**config.mk**
```make
export PLATFORM = ihp-sg13g2
export DESIGN_NAME = mult16_share_sched
export DESIGN_NICKNAME = d
export VERILOG_FILES = /design/src/rtl/mult16_share_sched.sv
export SDC_FILE = /design/constraint.sdc
export NUM_CORES = 1
export LEC_CHECK = 0
export BUFFER_PORTS_ARGS = -buffer_cell sg13g2_buf_4
export CORE_UTILIZATION = 44
export CTS_CLUSTER_DIAMETER = 60
export DETAILED_ROUTE_END_ITERATION = 12
export GPL_TIMING_DRIVEN = 0
export PLACE_DENSITY = 0.85
export SYNTH_ARGS = -nofsm -noshare
export SYNTH_HDL_FRONTEND = slang
export SYNTH_SLANG_ARGS = --single-unit
```
**constraint.sdc**
```tcl
create_clock -name clk -period 1.2 [get_ports clk]
set_input_delay 0.06 -clock clk [delete_from_list [all_inputs] [get_ports clk]]
set_output_delay 0.06 -clock clk [all_outputs]
set_load 0.01 [all_outputs]
```
**src/rtl/mult16_share_sched.sv**
```systemverilog
// mult16_share_sched: round-robin scheduler sharing one external 16x16 multiplier among NREQ requesters
// Ports:
//   clk, rst_n          clock, asynchronous active-low reset
//   req_valid/x/y       per-requester operand pairs (16 bits each, packed by index)
//   req_ready           one-hot accept strobe, combinational, IDLE only
//   mul_x/y, mul_prod   registered operands out, 33-bit settled product in
//   rsp_valid/id/prod   tagged result, held until rsp_ready
//   busy, op_cnt        not-idle flag, completed-operation counter
module mult16_share_sched #(
  parameter int NREQ = 4,
  parameter int WAIT_CYC = 2,
  parameter int IDW = $clog2(NREQ)
) (
  input  logic                 clk,
  input  logic                 rst_n,
  input  logic [NREQ-1:0]      req_valid,
  input  logic [16*NREQ-1:0]   req_x,
  input  logic [16*NREQ-1:0]   req_y,
  output logic [NREQ-1:0]      req_ready,
  output logic [15:0]          mul_x,
  output logic [15:0]          mul_y,
  input  logic [32:0]          mul_prod,
  output logic                 rsp_valid,
  output logic [IDW-1:0]       rsp_id,
  output logic [32:0]          rsp_prod,
  input  logic                 rsp_ready,
  output logic                 busy,
  output logic [31:0]          op_cnt
);
  typedef enum logic [1:0] {IDLE, WAIT, RESP} state_t;
  state_t state_q, state_d;
  logic [3:0] cnt_q, cnt_d;
  logic [IDW-1:0] ptr_q, ptr_d, rsp_id_q, rsp_id_d, sel, cand;
  logic [15:0] mul_x_q, mul_x_d, mul_y_q, mul_y_d;
  logic [32:0] rsp_prod_q, rsp_prod_d;
  logic rsp_valid_q, rsp_valid_d, busy_q, busy_d, found;
  logic [31:0] op_cnt_q, op_cnt_d;
  logic [15:0] x_a [NREQ];
  logic [15:0] y_a [NREQ];
  for (genvar g = 0; g < NREQ; g++) begin : g_unpack
    assign x_a[g] = req_x[16*g +: 16];
    assign y_a[g] = req_y[16*g +: 16];
  end
  // scan downward so the last hit is the nearest set bit at or after ptr
  always_comb begin
    found = 1'b0;
    sel = '0;
    cand = '0;
    for (int k = NREQ-1; k >= 0; k--) begin
      cand = IDW'((int'(ptr_q) + k) % NREQ);
      if (req_valid[cand]) begin
        found = 1'b1;
        sel = cand;
      end
    end
  end
  assign req_ready = (rst_n && state_q == IDLE && found) ? NREQ'(1) << sel : '0;
  always_comb begin
    state_d = state_q;
    cnt_d = cnt_q;
    ptr_d = ptr_q;
    mul_x_d = mul_x_q;
    mul_y_d = mul_y_q;
    rsp_id_d = rsp_id_q;
    rsp_prod_d = rsp_prod_q;
    rsp_valid_d = rsp_valid_q;
    op_cnt_d = op_cnt_q;
    case (state_q)
      IDLE: if (found) begin
        mul_x_d = x_a[sel];
        mul_y_d = y_a[sel];
        rsp_id_d = sel;
        ptr_d = (sel == IDW'(NREQ-1)) ? '0 : sel + 1'b1;
        cnt_d = 4'(WAIT_CYC-1);
        state_d = WAIT;
      end
      WAIT: if (cnt_q == '0) begin
        rsp_prod_d = mul_prod;
        rsp_valid_d = 1'b1;
        state_d = RESP;
      end else cnt_d = cnt_q - 1'b1;
      RESP: if (rsp_ready) begin
        rsp_valid_d = 1'b0;
        op_cnt_d = op_cnt_q + 1'b1;
        state_d = IDLE;
      end
      default: state_d = IDLE;
    endcase
    busy_d = state_d != IDLE;
  end
  always_ff @(posedge clk or negedge rst_n) begin
    if (!rst_n) begin
      state_q <= IDLE;
      cnt_q <= '0;
      ptr_q <= '0;
      mul_x_q <= '0;
      mul_y_q <= '0;
      rsp_id_q <= '0;
      rsp_prod_q <= '0;
      rsp_valid_q <= 1'b0;
      busy_q <= 1'b0;
      op_cnt_q <= '0;
    end else begin
      state_q <= state_d;
      cnt_q <= cnt_d;
      ptr_q <= ptr_d;
      mul_x_q <= mul_x_d;
      mul_y_q <= mul_y_d;
      rsp_id_q <= rsp_id_d;
      rsp_prod_q <= rsp_prod_d;
      rsp_valid_q <= rsp_valid_d;
      busy_q <= busy_d;
      op_cnt_q <= op_cnt_d;
    end
  end
  assign mul_x = mul_x_q;
  assign mul_y = mul_y_q;
  assign rsp_valid = rsp_valid_q;
  assign rsp_id = rsp_id_q;
  assign rsp_prod = rsp_prod_q;
  assign busy = busy_q;
  assign op_cnt = op_cnt_q;
endmodule

```
==> out/qor.csv, run 1 <==
stage,metric,value,unit
run_status,status,finished with violations,
run_status,failing checks,"fanout limit, setup timing",
finish,Layout area overhead,95.7,%
die,# Taps,0,
pwr,Leakage,461,nW
pwr,Pwr Density,1010,nW/µm²
detailed_routing,via count,7283,
synthesis,top_reg_cell synth,dfrbpq_1,
pwr,VDD IR max,18600,µV
detailed_routing,iteration count of the initial detailed-routing pass,5,
pwr,Final Power,0.0195,W
sta,post-layout worst setup margin,-0.329,ns
synthesis,Mapped Area,9920,µm²
worst_setup_path,Crit. End Element,primary output,
min_path,cell count of the worst hold path,3,
sta,fmax,654,MHz
job,Max-Cap Viols,0,
synthesis,Synth cell types,30,
clocking,clock transition at the registers of the reported paths,0.03,ns
grt,largest net degree at the start of global routing,17,
detailed_routing,Metal3 wire length,17300,µm
sta,Setup Skew,0.00561,ns
die,full die area,34300,µm²
detailed_routing,Routed WL,44400,µm
detailed_routing,Via density,6.80,
detailed_routing,initial drt markers,918,
worst_setup_path,Setup CP Type,flip-flop to primary output,
sta,# setup viols final,53,
synthesis,synth warn,1,
grt,first-pass GRT wire length,57800,µm
finish,filler instances,495,
detailed_routing,wire per inst,41.5,µm
synthesis,Mapped Avg Cell Area,18.6,µm²
detailed_routing,antenna-violating nets left,0,
pwr,Switching Fraction,28.4,%
die,FP Rows,39,
synthesis,#FFs+latches synth,109,
die,Die Y,185,µm
grt,initial antenna violation count,0,
grt,vias in the first global route,6996,
pwr,switching pwr,0.00553,W
min_path,Tightest Hold Check Type,input pin to flip-flop,
synthesis,post-synthesis instance total,532,
finish,antenna fix cells,0,
clocking,Sink Count,109,
clocking,Worst-Skew Late Latency,0.29,ns
die,Starting Density,44.9,%
sta,Least-Margin Pin Slew,0.323,ns
sta,setup_tns,-9.75,ns
clocking,CTS Buf Count,17,
worst_setup_path,Critical Path AT,1.47,ns
pwr,Int Pwr,0.0140,W
placed_design,PortBufs,272,
pwr,Logic pwr share,46.2,%
worst_setup_path,crit-path max FO,5,
sta,Tcrit/Tclk final,127,%
die,Die Wd,185,µm
pwr,Seq pwr share,37.9,%
clocking,H-tree depth,4,
die,# IOs,273,
pwr,Clk pwr share,15.9,%
sta,Fin. Hold Viols,0,
sta,min Tclk post-route,1.53,ns
finish,Layout Nets,1238,
detailed_routing,routed length on Metal4,6040,µm
grt,Total GRT Usage,15.5,%
clocking,maximum clock path buffer count,2,
die,Core Region,22100,µm²
placed_design,Final Wtd Congestion,0.661,
synthesis,syn_nets,700,
finish,layout cell share with drive strength beyond 1,43.1,%
worst_setup_path,CP required,1.14,ns
worst_setup_path,CP Launch Type,flip-flop,
sta,hold slack,0.0180,ns
sta,RSZ-0062 raised after global routing,true,
worst_setup_path,worst-case reg-to-reg path depth,10,
clocking,root buf cell,buf_8,
finish,Final Util,87.9,%
placed_design,DP HPWL,24700,µm
detailed_routing,drt drc,0,
sta,Slew Limit Fails,0,
grt,gr ovfl total,0,
sta,relative slew slack,87.1,%
clocking,TritonCTS clock tree,done,
detailed_routing,Metal2 WL,20700,µm
sta,pins over their fanout limit,1,
synthesis,post-synthesis sequential area ratio,53.8,%
cells in the final DEF, fill, tap and decap left out, drive strengths merged, types with 9 or more instances in the layout:
master / count
dfrbpq: 109
inv: 43
xor2: 11
mux2: 34
a221oi: 65
a21oi: 34
xnor2: 22
nand3: 16
o21ai: 9
and2: 34
buf: 475
nor2: 13
nand2: 48
dlygate4sd3: 108
nand4: 9
layout make-up:
| cell class | instances | area, µm² | share of cell area [%] |
|---|---|---|---|
| Sequential cell | 109 | 5380 | 27.7 |
| Multi-Input combinational cell | 336 | 4160 | 21.5 |
| Buffer | 36 | 824 | 4.24 |
| Inverter | 40 | 218 | 1.12 |
| Clock inverter | 3 | 16.3 | 0.0841 |
| Timing Repair Buffer | 530 | 8060 | 41.5 |
| Clock buffer | 17 | 749 | 3.86 |
worst max-delay path, stage by stage (launching register included):
cell and delay [ns]:
dfrbpq_2 0.23, nand2_2 0.07, a221oi_1 0.27, buf_1 0.14, buf_1 0.10, nor2_2 0.08
nor3_2 0.14, buf_4 0.14
through the flow:
| stage | std cells | area [µm²] | setup slack (ns) |
|---|---|---|---|
| 3_5_place_dp | 852 | 14200 | -0.532 |
| 3_3_place_gp | 804 | 13900 | -0.125 |
| 4_1_cts | 1031 | 18300 | -0.157 |
| 6_report | 1071 | 19400 | -0.329 |
| 5_1_grt | 1071 | 19400 | -0.398 |
| 2_1_floorplan | 532 | 9920 | 0.000210 |
synth_stat cells, types with 4 or more instances:
library cell	instances	share of area, %
a21oi_1	34	3.1
a221oi_1	65	9.5
and2_1	34	3.1
and3_1	4	0.51
buf_1	20	1.5
buf_2	16	1.5
buf_4	10	1.5
dfrbpq_1	109	54
inv_1	40	2.2
mux2_1	34	6.2
nand2_1	48	3.5
nand2b_1	6	0.55
nand3_1	16	1.5
nand4_1	9	0.99
nor2_1	13	0.95
nor2b_1	4	0.37
nor3_1	5	0.46
nor4_1	5	0.55
o21ai_1	9	0.82
or3_1	4	0.51
xnor2_1	22	3.2
xor2_1	11	1.6
registers in the layout, indices dropped and copies added, names as in the netlist:
| name | count |
|---|---|
| mul_x | 16 |
| op_cnt | 32 |
| rsp_prod | 33 |
| mul_y | 16 |
| busy | 1 |
| rsp_id | 2 |
| cnt_q | 4 |
| state_q | 2 |
| rsp_valid | 1 |
| ptr_q | 2 |
repair_timing:
item                                   4_1_cts  5_1_grt
pin swaps                                   62       68
endpoints found under the hold margin       67        3
setup buffers                               68       43
resized for setup                          169       97
hold buffers                               105        3
setup endpoints to repair                   89       88
power by group through the flow:
| stage | clock [W] | sequential, W | combinational [W] |
|---|---|---|---|
| 3_5_place_dp | 0 | 0.00726 | 0.00530 |
| 3_3_place_gp | 0 | 0.00720 | 0.00495 |
| 6_report | 0.00310 | 0.00740 | 0.00902 |
| 4_1_cts | 0.00310 | 0.00723 | 0.00719 |
| 2_1_floorplan | 0 | 0.00735 | 0.00233 |
| 5_1_grt | 0.00324 | 0.00746 | 0.00934 |
cells by family (layout without fill, tap and decap cells):
family | after synthesis | count (layout) | synth area share [%]
flip-flops | 109 | 109 | 53.8
XOR/XNOR | 33 | 33 | 4.83
buffers and inverters | 87 | 626 | 6.82
AO/OA/AOI/OAI | 110 | 110 | 13.7
AND/OR/NAND/NOR | 159 | 159 | 14.6
multiplexers | 34 | 34 | 6.22
path summary, 6_finish.rpt:
path	from	end	slack [ns]
hold reg to reg	op_cnt[20]	op_cnt[20]	0.29
max in group asynchronous	rst_n	mul_y[5]	0.35
hold / removal	req_y[45]	mul_y[13]	0.02
min in group asynchronous	rst_n	state_q[1]	0.16
setup / recovery	ptr_q[1]	req_ready[1]	-0.33
setup reg to reg	ptr_q[1]	mul_y[15]	-0.29
layer usage:
metal	up-vias	share of wire [%]	track usage, %
Metal3	649	39	21.7
Metal1	3058	-	-
Metal4	47	14	2.76
Metal5	-	0.81	0.281
Metal2	3529	47	39.3
(Power assumes the default switching activity.)
==> run 2, diff against run 1 <==
--- a/config.mk
+++ b/config.mk
@@ -6,7 +6,9 @@
 export NUM_CORES = 1
 export LEC_CHECK = 0
 export BUFFER_PORTS_ARGS = -buffer_cell sg13g2_buf_4
-export CORE_UTILIZATION = 44
+export CELL_PAD_IN_SITES_DETAIL_PLACEMENT = 0
+export CELL_PAD_IN_SITES_GLOBAL_PLACEMENT = 1
+export CORE_UTILIZATION = 34
 export CTS_CLUSTER_DIAMETER = 60
 export DETAILED_ROUTE_END_ITERATION = 12
 export GPL_TIMING_DRIVEN = 0
==> run 2 against run 1 <==
- the flow still finishes with violations (fanout limit, setup timing)
- clock power is 2% lower
- cell count down 4.0%
- non-clock buffer count shrank 43
- critical path type is now flip-flop to flip-flop
==> out/qor.csv, run 2 (same netlist as run 1, synthesis figures left out) <==
stage,metric,value,unit,change
die,full die area,42400,µm²,was 34300 µm²
detailed_routing,Metal2 WL,16800,µm,was 20700 µm
sta,Fin. Hold Viols,0,,unchanged
grt,first-pass GRT wire length,50600,µm,was 57800 µm
finish,Layout area overhead,83.8,%,was 95.7%
sta,Tcrit/Tclk final,119,%,was 127%
worst_setup_path,cell breakdown of the critical path,"buf_2, inv_2, a221oi_1, buf_2, nand3b_1, buf_8, buf_16, buf_16, buf_16, a221oi_1, a221oi_1",,"was nand2_2, a221oi_1, buf_1, buf_1, nor2_2, nor3_2, buf_4"
pwr,VDD IR max,16300,µV,was 18600 µV
clocking,H-tree depth,4,,unchanged
finish,"commonest cells after routing, fill and taps aside","buf_4, dlygate4sd3_1, dfrbpq_1",,"was buf_4, dlygate4sd3_1, buf_1"
finish,filler instances,1233,,was 495
run_status,failing checks,"fanout limit, setup timing",,unchanged
finish,Layout Nets,1195,,was 1238
placed_design,Final Wtd Congestion,0.629,,was 0.661
clocking,clock transition at the registers of the reported paths,0.03,ns,about the same
sta,Setup Skew,0.00944,ns,was 0.00561 ns
worst_setup_path,r2r setup slk,-0.23,ns,was -0.29 ns
finish,layout cell share with drive strength beyond 1,39.0,%,was 43.1%
pwr,Pwr Density,953,nW/µm²,was 1010 nW/µm²
clocking,root buf cell,buf_8,,unchanged
detailed_routing,iteration count of the initial detailed-routing pass,4,,was 5
pwr,Leakage,862,nW,was 461 nW
sta,RSZ-0062 raised after global routing,true,,unchanged
run_status,status,finished with violations,,unchanged
placed_design,DP HPWL,24100,µm,was 24700 µm
die,Starting Density,35.0,%,was 44.9%
detailed_routing,drt drc,0,,unchanged
detailed_routing,Routed WL,34600,µm,was 44400 µm
grt,vias in the first global route,6522,,was 6996
sta,relative slew slack,88.8,%,was 87.1%
finish,"most common cell after layout, fill and taps aside",buf_4,,unchanged
detailed_routing,wire per inst,33.6,µm,was 41.5 µm
sta,Least-Margin Pin Slew,0.281,ns,was 0.323 ns
worst_setup_path,critical path's slowest cell,a221oi_1,,unchanged
worst_setup_path,family with the most delay on the worst path,buffers and inverters,,unchanged
grt,GRT Metal3 Usage,17.4,%,was 21.7%
grt,global routing usage on Metal4,0.766,%,was 2.76%
sta,post-layout worst setup margin,-0.225,ns,was -0.329 ns
finish,max reg flops,33,,unchanged
die,FP Rows,44,,was 39
clocking,Sink Count,109,,unchanged
worst_setup_path,Crit. End Element,flip-flop,,was primary output
grt,Total GRT Usage,10.8,%,was 15.5%
clocking,Worst-Skew Late Latency,0.30,ns,was 0.29 ns
clocking,TritonCTS clock tree,done,,unchanged
detailed_routing,routed length on Metal4,1940,µm,was 6040 µm
job,Max-Cap Viols,0,,unchanged
worst_setup_path,Critical Path AT,1.56,ns,was 1.47 ns
worst_setup_path,crit-path max FO,8,,was 5
die,Die Y,206,µm,was 185 µm
detailed_routing,Metal3 wire length,15800,µm,was 17300 µm
sta,pins over their fanout limit,1,,unchanged
grt,GR Util Metal2,26.0,%,was 39.3%
sta,min Tclk post-route,1.43,ns,was 1.53 ns
die,Die Wd,206,µm,was 185 µm
detailed_routing,initial drt markers,339,,was 918
detailed_routing,Via density,5.93,,was 6.80
grt,largest net degree at the start of global routing,17,,unchanged
sta,setup_tns,-8.09,ns,was -9.75 ns
detailed_routing,via count,6093,,was 7283
sta,# setup viols final,72,,was 53
grt,gr busiest metal,Metal2,,unchanged
clocking,maximum clock path buffer count,2,,unchanged
sta,Slew Limit Fails,0,,unchanged
die,Core Region,28300,µm²,was 22100 µm²
grt,initial antenna violation count,0,,unchanged
finish,antenna fix cells,0,,unchanged
worst_setup_path,CP required,1.33,ns,was 1.14 ns
worst_setup_path,Max stage delay on crit path,0.22,ns,was 0.27 ns
detailed_routing,antenna-violating nets left,0,,unchanged
clocking,CTS Buf Count,17,,unchanged
placed_design,Post-Place Setup Slack,-0.494,ns,was -0.532 ns
die,# IOs,273,,unchanged
worst_setup_path,CP Launch Type,flip-flop,,unchanged
worst_setup_path,worst path bufs/invs,7,,was 3
grt,gr ovfl total,0,,unchanged
min_path,Tightest Hold Check Type,input pin to flip-flop,,unchanged
sta,fmax,702,MHz,was 654 MHz
placed_design,PortBufs,272,,unchanged
die,# Taps,0,,unchanged
sta,hold slack,0.0139,ns,was 0.0180 ns
worst_setup_path,Setup CP Type,flip-flop to flip-flop,,was flip-flop to primary output
## run 2: cell types whose count changed in the layout (fill, tap and decap cells not counted), sizes merged
| cell | before | now |
|---|---|---|
| buf | 475 | 423 |
| dlygate4sd3 | 108 | 117 |
## run 2: path summary, 6_finish.rpt
| path | startpoint | endpoint | depth (start not counted) |
|---|---|---|---|
| setup / recovery | ptr_q[0] | mul_x[3] | 11 |
| hold / removal | req_x[44] | mul_x[12] | 3 |
| setup reg to reg | ptr_q[0] | mul_x[3] | 11 |
| hold reg to reg | rsp_id[0] | rsp_id[0] | 2 |
| max in group asynchronous | rst_n | op_cnt[27] | 5 |
| min in group asynchronous | rst_n | rsp_prod[3] | 3 |
## run 2: cell type report
type	instances	area (µm²)	share of cell area, %
clock buffers	17	749	4.11
inverters	40	220	1.20
repair buffers	481	7230	39.6
multi-input cells	336	4030	22.1
flip-flops and latches	109	5350	29.4
clock inverters	3	16.3	0.0896
plain buffers	42	631	3.46
## run 2: what timing repair did
action,4_1_cts,5_1_grt
hold buffers,117,0
setup buffers,37,12
hold endpoints to repair,68,0
pin swaps,25,18
resized for setup,118,40
setup endpoints to repair,90,94
## run 2: metrics by stage
stage          instance area (µm²)  utilization, %  total power (W)  instances
5_1_grt                      18200            64.3           0.0181       1028
4_1_cts                      18000            63.4           0.0170       1022
2_1_floorplan                 9920               -          0.00968        532
6_report                     18200            64.3           0.0174       1028
3_3_place_gp                 13900            48.9           0.0123        804
3_5_place_dp                 14200            50.1           0.0126        851
## run 2: where the power goes
part	total, W	switching [W]	internal (W)
sequential	0.00724	0.000519	0.00672
clock	0.00305	0.00104	0.00200
combinational	0.00708	0.00293	0.00415
total	0.0174	0.00449	0.0129
## run 2: worst min-delay path, delay by kind of cell
| kind | cells | cell delay (ns) |
|---|---|---|
| buffers and inverters | 1 | 0.06 |
| AOI/OAI and AO/OA | 2 | 0.12 |
## run 2: routing by layer
metal   vias up  part of all wire, %
Metal4        9                  5.6
Metal2     2853                   49
Metal5        -                 0.16
Metal3      249                   46
Metal1     2982                    -
==> run 3, diff against run 2 <==
--- a/config.mk
+++ b/config.mk
@@ -5,10 +5,11 @@
 export SDC_FILE = /design/constraint.sdc
 export NUM_CORES = 1
 export LEC_CHECK = 0
+export ABC_AREA = 1
 export BUFFER_PORTS_ARGS = -buffer_cell sg13g2_buf_4
 export CELL_PAD_IN_SITES_DETAIL_PLACEMENT = 0
 export CELL_PAD_IN_SITES_GLOBAL_PLACEMENT = 1
-export CORE_UTILIZATION = 34
+export CORE_UTILIZATION = 33
 export CTS_CLUSTER_DIAMETER = 60
 export DETAILED_ROUTE_END_ITERATION = 12
 export GPL_TIMING_DRIVEN = 0
==> run 3 against run 2 <==
- worst hold slack lost 0.0048 ns
- register-to-register slack worse by 0.52 ns
- synthesized cell count shrank 5.6%
- first-iteration DRC count fell by 31%
- die area fell by 2.9%
- the run still ends with fanout limit, setup timing unresolved
- sequential cell count unchanged
- sequential share of layout area grew 1.3 points
- non-clock buffer count is 17 lower
==> out/qor.csv, run 3 <==
stage,metric,value,unit,change
run_status,status,finished with violations,,unchanged
run_status,failing checks,"fanout limit, setup timing",,unchanged
finish,"most common cell after layout, fill and taps aside",buf_4,,unchanged
worst_setup_path,CP Depth,17,,was 11
worst_setup_path,Critical Path AT,2.12,ns,was 1.56 ns
synthesis,#FFs+latches synth,109,,unchanged
sta,fmax,515,MHz,was 702 MHz
sta,min Tclk post-route,1.94,ns,was 1.43 ns
placed_design,DP HPWL,23000,µm,was 24100 µm
detailed_routing,DR top layer,Metal5,,unchanged
worst_setup_path,CP required,1.38,ns,was 1.33 ns
worst_setup_path,CP Launch Type,input pin,,was flip-flop
placed_design,Placed Area,13800,µm²,was 14200 µm²
detailed_routing,antenna-violating nets left,0,,unchanged
grt,initial antenna violation count,0,,unchanged
die,full die area,41100,µm²,was 42400 µm²
detailed_routing,Metal3 wire length,15100,µm,was 15800 µm
clocking,clock transition at the registers of the reported paths,0.03,ns,about the same
clocking,maximum clock path buffer count,2,,unchanged
finish,"commonest cells after routing, fill and taps aside","buf_4, buf_1, dfrbpq_1",,"was buf_4, dlygate4sd3_1, dfrbpq_1"
finish,fin area,17500,µm²,was 18200 µm²
pwr,Leakage,855,nW,was 862 nW
worst_setup_path,worst-case reg-to-reg path depth,16,,was 11
sta,relative slew slack,90.3,%,was 88.8%
grt,largest net degree at the start of global routing,17,,unchanged
min_path,cell count of the worst hold path,3,,unchanged
detailed_routing,initial drt markers,235,,was 339
die,# IOs,273,,unchanged
sta,Slew Limit Fails,0,,unchanged
clocking,root buf cell,buf_8,,unchanged
worst_setup_path,cell breakdown of the critical path,"buf_4, dlygate4sd3_1, inv_4, nor2_2, nor2b_2, nand4_1, buf_1, nor3_2, nand4_1, nor3_2, nand4_1, buf_2, buf_1, buf_1, nor4_2, a21oi_1, nor2b_1",,"was buf_2, inv_2, a221oi_1, buf_2, nand3b_1, buf_8, buf_16, buf_16, buf_16, a221oi_1, a221oi_1"
pwr,VDD IR max,17500,µV,was 16300 µV
synthesis,Synth area leaders,"dfrbpq_1, mux2_1, a221oi_1",,"was dfrbpq_1, a221oi_1, mux2_1"
synthesis,cell with the most instances after synthesis,dfrbpq_1,,unchanged
placed_design,Post-Place Setup Slack,-1.24,ns,was -0.494 ns
synthesis,syn_nets,670,,was 700
synthesis,Synth top area share,57.5,%,was 53.8%
synthesis,post-synth top area cell,dfrbpq_1,,unchanged
synthesis,Synth cell types,25,,was 30
clocking,H-tree depth,4,,unchanged
sta,RSZ-0062 raised after global routing,true,,unchanged
detailed_routing,Metal2 WL,16800,µm,about the same
detailed_routing,drt drc,0,,unchanged
synthesis,post-synthesis instance total,502,,was 532
die,Die Wd,203,µm,was 206 µm
detailed_routing,routed length on Metal4,1100,µm,was 1940 µm
synthesis,synth warn,1,,unchanged
worst_setup_path,crit-path max FO,4,,was 8
sta,post-layout worst setup margin,-0.742,ns,was -0.225 ns
sta,Least-Margin Pin Slew,0.244,ns,was 0.281 ns
pwr,Final Power,0.0218,W,was 0.0174 W
detailed_routing,wire per inst,32.5,µm,was 33.6 µm
job,Max-Cap Viols,0,,unchanged
finish,Layout Nets,1170,,was 1195
synthesis,Mapped Area,9290,µm²,was 9920 µm²
sta,Fin. Hold Viols,0,,unchanged
clocking,Worst-Skew Late Latency,0.30,ns,about the same
detailed_routing,iteration count of the initial detailed-routing pass,4,,unchanged
grt,Total GRT Usage,10.7,%,was 10.8%
finish,max reg flops,33,,unchanged
die,# Taps,0,,unchanged
clocking,TritonCTS clock tree,done,,unchanged
synthesis,Post-synth top cells,"dfrbpq_1, inv_1, a21oi_1, a22oi_1, mux2_1",,"was dfrbpq_1, a221oi_1, nand2_1, inv_1"
grt,gr ovfl total,0,,unchanged
worst_setup_path,Setup CP Type,input pin to flip-flop,,was flip-flop to flip-flop
die,FP Rows,44,,unchanged
die,Die Y,203,µm,was 206 µm
sta,Tcrit/Tclk final,162,%,was 119%
grt,vias in the first global route,6104,,was 6522
placed_design,Final Wtd Congestion,0.638,,was 0.629
pwr,Pwr Density,1250,nW/µm²,was 953 nW/µm²
synthesis,Mapped Avg Cell Area,18.5,µm²,was 18.6 µm²
die,Core Region,27900,µm²,was 28300 µm²
sta,# setup viols final,68,,was 72
detailed_routing,Via density,5.62,,was 5.93
placed_design,PortBufs,272,,unchanged
grt,first-pass GRT wire length,48600,µm,was 50600 µm
detailed_routing,Routed WL,33000,µm,was 34600 µm
worst_setup_path,critical path's slowest cell,dlygate4sd3_1,,was a221oi_1
worst_setup_path,family with the most delay on the worst path,simple AND/OR/NAND/NOR gates,,was buffers and inverters
clocking,Sink Count,109,,unchanged
worst_setup_path,worst path bufs/invs,7,,unchanged
synthesis,top_reg_cell synth,dfrbpq_1,,unchanged
clocking,CTS Buf Count,17,,unchanged
synthesis,post-synthesis sequential area ratio,57.5,%,was 53.8%
worst_setup_path,Crit. End Element,flip-flop,,unchanged
detailed_routing,via count,5708,,was 6093
sta,Setup Skew,0.00340,ns,was 0.00944 ns
worst_setup_path,Max stage delay on crit path,0.41,ns,was 0.22 ns
finish,Layout area overhead,88.1,%,was 83.8%
die,Starting Density,33.3,%,was 35.0%
sta,pins over their fanout limit,1,,unchanged
finish,layout cell share with drive strength beyond 1,41.4,%,was 39.0%
min_path,Tightest Hold Check Type,input pin to flip-flop,,unchanged
finish,antenna fix cells,0,,unchanged
==> run 3: changes by cell type in the layout (fill, tap and decap cells not counted), sizes merged, moves of 8 or more <==
cell	delta
nor2	+8
inv	+26
nand3	-9
nand2	-27
a22oi	+33
a21oi	+14
a221oi	-33
dlygate4sd3	-40
buf	+35
nor2b	+8
==> run 3: worst paths after layout <==
check | endpoint | start | slack (ns)
worst max register to register | op_cnt[29] | state_q[0] | -0.74
max in group asynchronous | mul_y[14] | rst_n | 0.27
worst min-delay path | mul_y[2] | req_y[18] | 0.009
worst max-delay path | op_cnt[29] | rsp_ready | -0.74
worst min register to register | op_cnt[24] | op_cnt[24] | 0.29
min in group asynchronous | rsp_prod[16] | rst_n | 0.11
==> run 3: metrics by stage <==
stage / util [%] / instances / hold slack, ns / setup TNS [ns]
2_1_floorplan: - / 502 / 0.154 / -13.72
6_report: 62.7 / 1015 / 0.00906 / -31.23
3_5_place_dp: 49.4 / 815 / 0.248 / -43.87
5_1_grt: 62.7 / 1015 / 0.000488 / -38.67
3_3_place_gp: 48.4 / 774 / 0.254 / -32.31
4_1_cts: 61.8 / 1007 / 0.0000325 / -28.80
==> run 3: cell families after synthesis <==
kind of cell	synth area share (%)
AO/OA/AOI/OAI	14.7
AND/OR/NAND/NOR	11.4
flip-flops	57.5
buffers and inverters	5.94
multiplexers	6.44
XOR/XNOR	4.06
==> run 3: power by group <==
group	switching (W)	internal, W
logic	0.00480	0.00646
clock network	0.00109	0.00212
registers	0.000526	0.00682
==> run 3: layer usage <==
layer   global-route usage, %  vias up
Metal1                      -     2853
Metal5                      0        -
Metal4                  0.260        2
Metal2                   26.2     2711
Metal3                   17.3      142
==> run 3: what timing repair did <==
item	CTS	global route
resized for setup	100	52
hold endpoints to repair	67	1
setup buffers	106	37
setup endpoints to repair	94	97
pin swaps	43	55
hold buffers	76	1
==> run 3: worst min-delay path, cell delays in order <==
cell      delay (ns)
buf_4           0.06
a221oi_1        0.07
a22oi_1         0.05
==> run 3: cell type report <==
type	instances	area, µm²
inverters	66	410
clock inverters	3	16.3
flip-flops and latches	109	5370
multi-input cells	302	3600
repair buffers	484	6850
fillers	1296	10400
clock buffers	29	836
plain buffers	22	397
